--- config.mk ---
export PLATFORM = asap7
export DESIGN_NAME = stream_packer
export DESIGN_NICKNAME = d
export VERILOG_FILES = /design/src/rtl/stream_packer.sv
export SDC_FILE = /design/constraint.sdc
export NUM_CORES = 1
export LEC_CHECK = 0
export ABC_AREA = 1
export ABC_CLOCK_PERIOD_IN_PS = 170
export BUFFER_PORTS_ARGS = -buffer_cell BUFx4_ASAP7_75t_R
export CAP_MARGIN = 20
export CORE_MARGIN = 2
export CORE_UTILIZATION = 53
export CORNER = BC
export CTS_CLUSTER_SIZE = 8
export DETAILED_ROUTE_END_ITERATION = 16
export PLACE_DENSITY = 0.8
export SYNTH_ARGS = -nofsm -noshare
export SYNTH_HDL_FRONTEND = slang
export SYNTH_SLANG_ARGS = --single-unit
export TNS_END_PERCENT = 20
--- constraint.sdc ---
# times in ps, capacitances in fF
create_clock -name clk -period 170 [get_ports clk]
set_clock_uncertainty 10 [all_clocks]
set_input_delay 25.5 -clock clk [delete_from_list [all_inputs] [get_ports clk]]
set_output_delay 25.5 -clock clk [all_outputs]
set_load 5 [all_outputs]
--- src/rtl/stream_packer.sv ---
// stream_packer: narrow-to-wide valid/ready packer. Gathers LANES beats of
// DATAW bits into one wide word with per-lane keep and frame-last marking.
// A frame ending early (last_in) produces a short word with upper lanes zero.
// Optional feature: define STREAM_PACKER_STATS_EN to add a 16-bit frame_count
// output that counts popped words carrying last_out (wraps at 0xFFFF).
module stream_packer #(
  parameter int unsigned DATAW = 8,
  parameter int unsigned LANES = 4
) (
  input  logic                   clk,
  input  logic                   reset,
  input  logic                   valid_in,
  input  logic [DATAW-1:0]       data_in,
  input  logic                   last_in,
  output logic                   ready_in,
  output logic                   valid_out,
  output logic [DATAW*LANES-1:0] data_out,
  output logic [LANES-1:0]       keep_out,
  output logic                   last_out,
  input  logic                   ready_out
`ifdef STREAM_PACKER_STATS_EN
  ,
  output logic [15:0]            frame_count
`endif
);

  localparam int unsigned IDXW = (LANES > 1) ? $clog2(LANES) : 1;
  localparam int unsigned ACCL = LANES - 1;

  typedef enum logic {FILL, HOLD} state_t;

  state_t                        state_q, state_d;
  logic [IDXW-1:0]               idx_q, idx_d;
  logic [ACCL-1:0][DATAW-1:0]    acc_q, acc_d;
  logic [ACCL-1:0]               akeep_q, akeep_d;

  logic [LANES-1:0][DATAW-1:0]   dout_q;
  logic [LANES-1:0]              keep_q;
  logic                          last_q;

  logic [LANES-1:0][DATAW-1:0]   word_c;
  logic [LANES-1:0]              wkeep_c;
  logic                          push_c;
  logic                          pop_c;
  logic                          complete_c;

  // Handshakes; a held word blocks input unless it leaves this cycle
  assign valid_out  = (state_q == HOLD);
  assign ready_in   = !valid_out || ready_out;
  assign push_c     = valid_in && ready_in;
  assign pop_c      = valid_out && ready_out;
  assign complete_c = (idx_q == IDXW'(ACCL)) || last_in;

  assign data_out = dout_q;
  assign keep_out = keep_q;
  assign last_out = last_q;

  // Assemble the outgoing word: filled lanes from acc, current beat at idx, rest zero
  always_comb begin
    word_c  = '0;
    wkeep_c = '0;
    for (int unsigned k = 0; k < ACCL; k++) begin
      word_c[k]  = akeep_q[k] ? acc_q[k] : '0;
      wkeep_c[k] = akeep_q[k];
    end
    for (int unsigned k = 0; k < LANES; k++) begin
      if (IDXW'(k) == idx_q) begin
        word_c[k]  = data_in;
        wkeep_c[k] = 1'b1;
      end
    end
  end

  // Next-state: lane accumulation and FILL/HOLD transitions
  always_comb begin
    state_d = state_q;
    idx_d   = idx_q;
    acc_d   = acc_q;
    akeep_d = akeep_q;
    if (push_c && complete_c) begin
      idx_d   = '0;
      acc_d   = '0;
      akeep_d = '0;
      state_d = HOLD;
    end else begin
      if (push_c) begin
        for (int unsigned k = 0; k < ACCL; k++) begin
          if (IDXW'(k) == idx_q) begin
            acc_d[k]   = data_in;
            akeep_d[k] = 1'b1;
          end
        end
        idx_d = idx_q + IDXW'(1);
      end
      if (pop_c) begin
        state_d = FILL;
      end
    end
  end

  // State and accumulator registers
  always_ff @(posedge clk or negedge reset) begin
    if (!reset) begin
      state_q <= FILL;
      idx_q   <= '0;
      acc_q   <= '0;
      akeep_q <= '0;
    end else begin
      state_q <= state_d;
      idx_q   <= idx_d;
      acc_q   <= acc_d;
      akeep_q <= akeep_d;
    end
  end

  // Output word register, loaded on a completing push and held otherwise
  always_ff @(posedge clk or negedge reset) begin
    if (!reset) begin
      dout_q <= '0;
      keep_q <= '0;
      last_q <= 1'b0;
    end else if (push_c && complete_c) begin
      dout_q <= word_c;
      keep_q <= wkeep_c;
      last_q <= last_in;
    end
  end

`ifdef STREAM_PACKER_STATS_EN
  // Count frames leaving the packer
  always_ff @(posedge clk or negedge reset) begin
    if (!reset) begin
      frame_count <= '0;
    end else if (pop_c && last_q) begin
      frame_count <= frame_count + 16'd1;
    end
  end
`endif

endmodule

==> impl_metrics.yaml, run 1 <==
cts:
  root_buffer: "BUFx2"
  cts.clk_slew.worst_paths_ps: 27
  htreeDepth: 3
  clk_latency_ps: 47
  cts_tree: "built"
  cts_buffers: 9
  clk_path_buf_depth: 2
  cts_num_sinks: 67
detailed_routing:
  wl_m2_um: 406
  wl_um: 1160
  vias_per_cell: 6.03
  wl_m3_um: 610
  drc: 0
  drtIter0Drc: 60
  m4_length_um: 104
  via_count: 3958
  ant_nets: 0
  firstDrtPassIters: 2
  dr.max_layer_used: "M5"
  wl_per_cell_um: 1.76
sta:
  drv_slew: 0
  report.final.hold_viol_count: 0
  rsz0062_at_grt: "yes"
  fmax_mhz: 5690
  worst_slack_ps: -5.62
  final.setup.tns_ps: -96.4
  period_needed_ps: 176
  setup_viol: 35
  tightest_slew_ps: 109
  holdWs_ps: 3.29
  slew_headroom: 0.658
  post-route-period-util: 1.03
run:
  cap_violations: 0
worst_setup_path:
  worstSetupEndpointType: "register"
  worstSetupStartpoint: "valid_out"
  arrival_ps: 199
  r2r_slack_ps: -6
  worstSetupPathType: "register to register"
  crit_path_max_fanout: 6
  reg2reg_depth: 7
  critPathCapture: "data_out[11]"
  regToRegStartpoint: "valid_out"
  timing.rr.end: "data_out[11]"
  startpoint_type: "register"
  crit_required_ps: 194
power:
  p_sw_frac: 0.452
  p_leak_nw: 35.5
  pwr-share-comb: 0.539
  power_density_nw_per_um2: 36500
  p_int_mw: 1.45
  peakVddDrop_v: 0.0118
  power_frac_seq: 0.323
  power_frac_clock: 0.138
  switchingPower_mw: 1.20
  power_mw: 2.66
global_route:
  grt_pass1_wl_um: 1820
  grt_pass1_vias: 3603
  grt_max_degree: 33
  overflow: 0
  grt_usage: 0.0708
logic_synthesis:
  synthTopCellsByCount: "OAI21x1 (95), INVx1 (86), NAND2x1 (72)"
  yosys-top-cells-area: "DFFASRHQNx1 (46%), OAI21x1 (20%), NAND2x1 (11%)"
  ys.flop_type: "DFFASRHQNx1"
  ys_async_sr_fraction: 1.00
  ys_ff_latch: 67
  synth_cells: 402
  synth.largest_area_cell: "DFFASRHQNx1"
  yosysMostFrequentCell: "OAI21x1"
  synth_top_area_frac: 0.463
  synth_cell_types: 19
  syn_area_per_cell_um2: 0.136
  ys_warn_count: 1
  synth-seq-area-share: 0.463
  synth_area_um2: 54.8
layout:
  post-route-util: 0.721
  area_growth_syn_to_layout_pct: 32.6
  stdcell_count: 656
  finalInstanceArea_um2: 72.7
  drive_gt1_frac: 0.292
  fin_nets: 590
  num_antenna_cells: 0
placement:
  io_buffers: 51
  placed_area_um2: 66.7
  pre_cts_ws_ps: -0.190
  dpl.hpwl_um: 835
  place.gp.congestion: 0.595
  dp_cells: 605
outcome:
  status: "finished with violations"
  violations: "negative setup slack"
floorplan:
  initial_core_util: 0.544
  core-area_um2: 101
  ios: 52
  fp.dieArea_um2: 201
  fp-row-count: 37
  die_y_um: 14.2
  die_w_um: 14.2
worst_hold_path:
  hp-class: "input pin to asynchronous set/reset pin"
timing repair:
| item | 4_1_cts | 5_1_grt |
|---|---|---|
| cloned | 0 | 4 |
| hold buffers | 22 | 0 |
| setup buffers | 4 | 5 |
| setup endpoints to repair | 34 | 63 |
| resized for setup | 7 | 40 |
| endpoints found under the hold margin | 50 | 0 |
| pin swaps | 5 | 12 |
power groups by stage:
| stage | Combinational [mW] | Clock, mW | Sequential (mW) |
|---|---|---|---|
| final | 1.43 | 0.366 | 0.857 |
| after global routing | 1.50 | 0.385 | 0.867 |
| after CTS | 1.38 | 0.368 | 0.853 |
| after detailed placement | 1.34 | 0 | 0.870 |
| after global placement | 1.33 | 0 | 0.866 |
| after floorplan | 0.992 | 0 | 0.855 |
area by class of cell:
class / instances / area (um2)
fill: 510 / 28.2
sequential: 67 / 25.4
multi-input combinational: 222 / 23.9
timing repair buffer: 119 / 12.7
inverter: 91 / 4.26
tie: 67 / 2.93
tap: 74 / 2.16
clock buffer: 10 / 0.889
clock inverter: 6 / 0.467
state kept, by name, indices dropped and copies added (netlist names):
| name | cells |
|---|---|
| valid_out | 1 |
| last_out | 1 |
| akeep_q | 3 |
| keep_out | 4 |
| acc_q | 24 |
| idx_q | 2 |
| data_out | 32 |
per-layer routing:
layer,vias up,GRT usage
M7,-,0
M6,0,0
M5,0,0.0233
M4,38,0.0195
M3,210,0.144
M2,2201,0.158
M1,1509,-
how the worst min path moves through the flow:
stage	slack, ps	to	cells after the start	startpoint
after floorplan	-1	acc_q[0]	0	reset
after global placement	28	last_out	1	last_out
after detailed placement	28	last_out	1	last_out
after CTS	2	data_out[0]	4	reset
after global routing	1	data_out[15]	4	reset
final	3	data_out[15]	4	reset
logic make-up (layout without fill, tap and decap cells):
logic type | count (synthesis) | after routing | synth area share
and+or+nand+nor | 102 | 102 | 0.168
AOI/OAI and AO/OA | 120 | 120 | 0.258
other | 1 | 67 | 0.000798
buffers and inverters | 112 | 226 | 0.110
DFF | 67 | 67 | 0.463
critical path, cell delays in order (launching register included):
cell and delay [ps]:
DFFASRHQNx1 50, INVx2 14, AOI21x1 17, NAND2x2 17, BUFx6f 19, BUFx6f 17, NAND2x1 8, OAI21x1 6
cell usage in the layout, fill, tap and decap left out, types with 2 or more instances in the layout:
cell type    Yosys  routed
OAI22x1          9       9
INVx3            2       6
BUFx4f           0       7
BUFx3            8      21
DFFASRHQNx1     67      67
INVx1           86      74
BUFx4            0      48
NAND2x1         72      65
OAI21x1         95      95
NOR2x1          23      21
BUFx12f          0       4
BUFx6f           4      17
INVx4            0       2
BUFx2            9      31
NOR2x2           3       5
TIEHIx1          1      67
AOI21x1          9       9
INVx2            3      15
AO21x1           5       4
AND2x2           2       2
NAND2x2          2       9
No activity file was read; power rests on OpenSTA's default activity.
==> run 2: changes to the inputs <==
SKIP_LAST_GASP = 1   (was not set)
==> run 2 against run 1 <==
Against the previous run: the run still ends with negative setup slack unresolved; sequential share of layout area grew 0.34 points; via count shrank 2.2%; register-to-register slack is essentially flat; critical path type unchanged; critical endpoint is now data_out[15]; highest routed layer unchanged.
==> impl_metrics.yaml, run 2 (synthesis gave the netlist of run 1 again) <==
outcome:
  status: "finished with violations"
  violations: "negative setup slack"
floorplan:
  fp-row-count: 37
  ios: 52
  initial_core_util: 0.544
  core-area_um2: 101
  fp.dieArea_um2: 201
  die_w_um: 14.2
  die_y_um: 14.2
cts:
  root_buffer: "BUFx2"
  cts_num_sinks: 67
  clk_path_buf_depth: 2
  cts_buffers: 9
  cts_tree: "built"
  clk_latency_ps: 48
  cts.clk_slew.worst_paths_ps: 27
  htreeDepth: 3
worst_setup_path:
  arrival_ps: 200
  crit_top_cell: "OAI21x1"
  worstSetupPathType: "register to register"
  worst-path-buf-inv: 2
  crit_path_max_fanout: 6
  worstSetupEndpointType: "register"
  crit_required_ps: 194
  path_delay_family: "flip-flops"
  cp_slowest_stage_delay_ps: 46
  startpoint_type: "register"
  cp_cell_sequence: "BUFx3 > INVx2 > NOR2x1 > NAND2x1 > OAI21x1 > OAI21x1"
  worst_path_max_delay_cell: "DFFASRHQNx1"
power:
  peakVddDrop_v: 0.0118
  power_mw: 2.63
  power_frac_clock: 0.140
  p_sw_frac: 0.451
  pwr-share-comb: 0.537
  p_leak_nw: 34.4
  p_int_mw: 1.45
  power_density_nw_per_um2: 36600
  switchingPower_mw: 1.19
  power_frac_seq: 0.324
detailed_routing:
  firstDrtPassIters: 3
  wl_um: 1140
  via_count: 3872
  ant_nets: 0
  vias_per_cell: 5.88
  drtIter0Drc: 71
  drc: 0
  wl_per_cell_um: 1.72
sta:
  setup_viol: 38
  post-route-period-util: 1.04
  report.final.hold_viol_count: 0
  tightest_slew_ps: 110
  drv_slew: 0
  slew_headroom: 0.657
  period_needed_ps: 176
  worst_slack_ps: -6.27
  fmax_mhz: 5670
  rsz0062_at_grt: "yes"
layout:
  fin_nets: 593
  area_growth_syn_to_layout_pct: 31.3
  finalInstanceArea_um2: 72.0
  fill_cells: 518
  layout_common_cells: "OAI21x1 (95), INVx1 (86), NAND2x1 (68)"
  layout_commonest_cell: "OAI21x1"
  largest_register_ff_count: 32
  num_antenna_cells: 0
  drive_gt1_frac: 0.265
worst_hold_path:
  hp-class: "input pin to asynchronous set/reset pin"
placement:
  dpl.hpwl_um: 835
  placed_area_um2: 66.7
  place.gp.congestion: 0.595
  io_buffers: 51
global_route:
  grt_pass1_wl_um: 1810
  overflow: 0
  grt_max_degree: 33
  grt_pass1_vias: 3605
  grt_usage: 0.0708
run:
  cap_violations: 0
==> run 2: changes by cell type in the layout (fill, tap and decap cells not counted), moves of 3 or more <==
cell	before	now
BUFx4	48	51
BUFx4f	7	1
BUFx3	21	31
NAND2x2	9	6
BUFx6f	17	13
INVx2	15	3
INVx1	74	86
NAND2x1	65	68
==> run 2: final timing paths <==
kind	start	to	slack, ps	cells after the start
worst max-delay path	idx_q[1]	data_out[15]	-6	6
worst min-delay path	reset	data_out[15]	3	4
worst max register to register	idx_q[1]	data_out[15]	-6	6
worst min register to register	data_out[24]	data_out[24]	28	1
max in group asynchronous	reset	idx_q[1]	97	4
min in group clk	data_in[7]	data_out[31]	7	4
==> run 2: layout make-up <==
class	count	area [um2]	area share
Clock inverter	6	0.467	0.00648
Clock buffer	10	0.889	0.0124
Multi-Input combinational cell	223	23.8	0.330
Sequential cell	67	25.4	0.353
Tap cell	74	2.16	0.0300
Inverter	91	4.08	0.0567
Tie cell	67	2.93	0.0407
Timing Repair Buffer	121	12.3	0.171
==> run 2: timing repair <==
| item | in CTS | in global routing |
|---|---|---|
| cloned | 0 | 3 |
| setup buffers | 4 | 9 |
| endpoints found under the setup margin | 34 | 66 |
| hold endpoints to repair | 50 | 0 |
| gates resized for setup | 4 | 10 |
| hold buffers | 22 | 0 |
| pin swaps | 2 | 5 |
==> run 2: through the flow <==
stage          worst slack (ps)  hold WS [ps]  utilization  TNS [ps]  std cells
4_1_cts                   -3.96          1.97        0.696     -64.4        647
6_report                  -6.27          3.36        0.714      -109        659
2_1_floorplan             -1.23         -1.40            -     -1.23        468
3_3_place_gp               2.27          27.6        0.661         0        605
5_1_grt                   -11.4         0.881        0.714      -394        659
3_5_place_dp             -0.190          27.9        0.661    -0.313        605
==> run 2: power by group through the flow <==
| stage | registers (mW) | logic, mW | clock network [mW] |
|---|---|---|---|
| after floorplan | 0.855 | 0.992 | 0 |
| after global placement | 0.866 | 1.33 | 0 |
| after detailed placement | 0.870 | 1.34 | 0 |
| after CTS | 0.852 | 1.37 | 0.368 |
| after global routing | 0.862 | 1.48 | 0.386 |
| final | 0.852 | 1.41 | 0.368 |
==> run 2: routing by layer <==
| layer | share of wire | up-vias | routed length [um] | track usage |
|---|---|---|---|---|
| M7 | 0 | - | 0 | 0 |
| M6 | 0 | 0 | 0 | 0 |
| M5 | 0.030 | 0 | 34 | 0.0233 |
| M4 | 0.088 | 43 | 100 | 0.0195 |
| M3 | 0.52 | 198 | 587 | 0.144 |
| M2 | 0.36 | 2115 | 414 | 0.158 |
| M1 | - | 1516 | - | - |
==> run 2: worst reg2reg max path, stage by stage (launching register included) <==
cell and delay, ps:
DFFASRHQNx1 46, BUFx3 23, INVx2 14, NOR2x1 27, NAND2x1 19, OAI21x1 13, OAI21x1 10
==> run 3: changes to the inputs <==
ABC_CLOCK_PERIOD_IN_PS = 220   (was 170)
CORE_ASPECT_RATIO = 1.2   (was not set)
CORE_UTILIZATION = 60   (was 53)
PLACE_DENSITY = 0.85   (was 0.8)
clock period = 220 ps   (was 170 ps; I/O delays follow)
==> run 3 against run 2 <==
Against the previous run: final area down 8.1%; critical path depth down 1; the flow now finishes without violations; maximum frequency down 14%; sequential power down 19%; non-clock buffer count down 51; combinational power down 32%; via count down 3.7%; die area down 8.3%; global-route usage up 0.37 points.
==> impl_metrics.yaml, run 3 (synthesis gave the netlist of run 1 again) <==
outcome:
  status: "finished, final reports clean"
detailed_routing:
  drc: 0
  wl_um: 1080
  ant_nets: 0
  vias_per_cell: 6.12
  via_count: 3729
  drtIter0Drc: 121
  wl_per_cell_um: 1.77
  firstDrtPassIters: 3
worst_setup_path:
  regToRegStartpoint: "idx_q[0]"
  worstSetupPathType: "register to register"
  worstSetupEndpointType: "register"
  crit_path_max_fanout: 9
  startpoint_type: "register"
  cp_cell_sequence: "OAI21x1 > BUFx3 > OAI21x1 > NAND2x1 > NAND2x1"
  worst_path_max_delay_cell: "DFFASRHQNx1"
  arrival_ps: 229
  worst-path-buf-inv: 1
  crit_required_ps: 244
  worstSetupStartpoint: "idx_q[0]"
  cp_slowest_stage_delay_ps: 72
  path_delay_family: "flip-flops"
layout:
  fin_nets: 541
  layout_common_cells: "OAI21x1 (95), INVx1 (86), NAND2x1 (72)"
  drive_gt1_frac: 0.186
  stdcell_count: 609
  largest_register_ff_count: 32
  num_antenna_cells: 0
  finalInstanceArea_um2: 66.2
  post-route-util: 0.747
  layout_commonest_cell: "OAI21x1"
  area_growth_syn_to_layout_pct: 20.7
global_route:
  grt_max_degree: 68
  overflow: 0
  grt_usage: 0.0744
  grt_pass1_wl_um: 1770
  grt_pass1_vias: 3519
worst_hold_path:
  hold_start: "ready_out"
  hp-class: "input pin to register"
cts:
  cts_tree: "built"
  clk_latency_ps: 48
  cts_resized: 0
  htreeDepth: 3
  cts.clk_slew.worst_paths_ps: 26
  root_buffer: "BUFx2"
  cts_buffers: 9
  cts_num_sinks: 67
  post-cts-setup-buffers: 0
  clk_path_buf_depth: 2
sta:
  fmax_mhz: 4880
  worst_slack_ps: 14.9
  tightest_slew_ps: 133
  report.final.hold_viol_count: 0
  post-route-period-util: 0.932
  rsz0062_at_grt: "no"
  slew_headroom: 0.584
  final.setup.tns_ps: 0
  holdWs_ps: 1.56
  drv_slew: 0
  period_needed_ps: 205
  setup_viol: 0
placement:
  dp_cells: 583
  placed_area_um2: 64.1
  dpl.hpwl_um: 827
  io_buffers: 51
  place.gp.congestion: 0.543
  pre_cts_ws_ps: 23.6
power:
  peakVddDrop_v: 0.00822
  power_density_nw_per_um2: 29100
  power_mw: 1.93
  p_leak_nw: 28.4
floorplan:
  die_w_um: 12.7
  core-area_um2: 88.6
  die_y_um: 14.5
  fp.dieArea_um2: 184
  ios: 52
  fp-row-count: 38
  initial_core_util: 0.619
run:
  cap_violations: 0
[run 3: worst paths after layout]
kind	endpoint	slack [ps]	depth (start not counted)
min in group asynchronous	data_out[13]	4	2
worst min register to register	data_out[25]	28	1
worst max-delay path	acc_q[4]	15	5
worst max register to register	acc_q[4]	15	5
worst min-delay path	valid_out	2	4
max in group asynchronous	data_out[31]	161	2
[run 3: layout make-up]
cell class,count,area [um2]
tie,67,2.93
sequential,67,25.4
clock buffer,10,0.889
fill,496,22.5
multi-input combinational,222,23.4
timing repair buffer,70,6.84
clock inverter,6,0.467
inverter,91,4.08
tap,76,2.22
[run 3: tightest hold or removal path, stage by stage]
cell and delay, ps:
BUFx4 15, INVx1 8, NAND2x1 10, NAND2x1 7
[run 3: power breakdown]
group          internal [mW]  total, mW  switching (mW)
Sequential             0.584      0.692           0.108
Clock                  0.101      0.280           0.179
Combinational          0.354      0.953           0.599
Total                   1.04       1.93           0.887
[run 3: routing by layer]
layer	up-vias	wire length, um	global-route usage
M1	1411	-	-
M3	219	580	0.161
M4	44	91	0.0171
M7	-	0	0
M6	0	0	0
M2	2055	368	0.155
M5	0	39	0.0273
[run 3: repair_timing]
| item | CTS | global route |
|---|---|---|
| hold endpoints to repair | 35 | 0 |
| setup endpoints to repair | 0 | 0 |
| hold buffers | 10 | 0 |
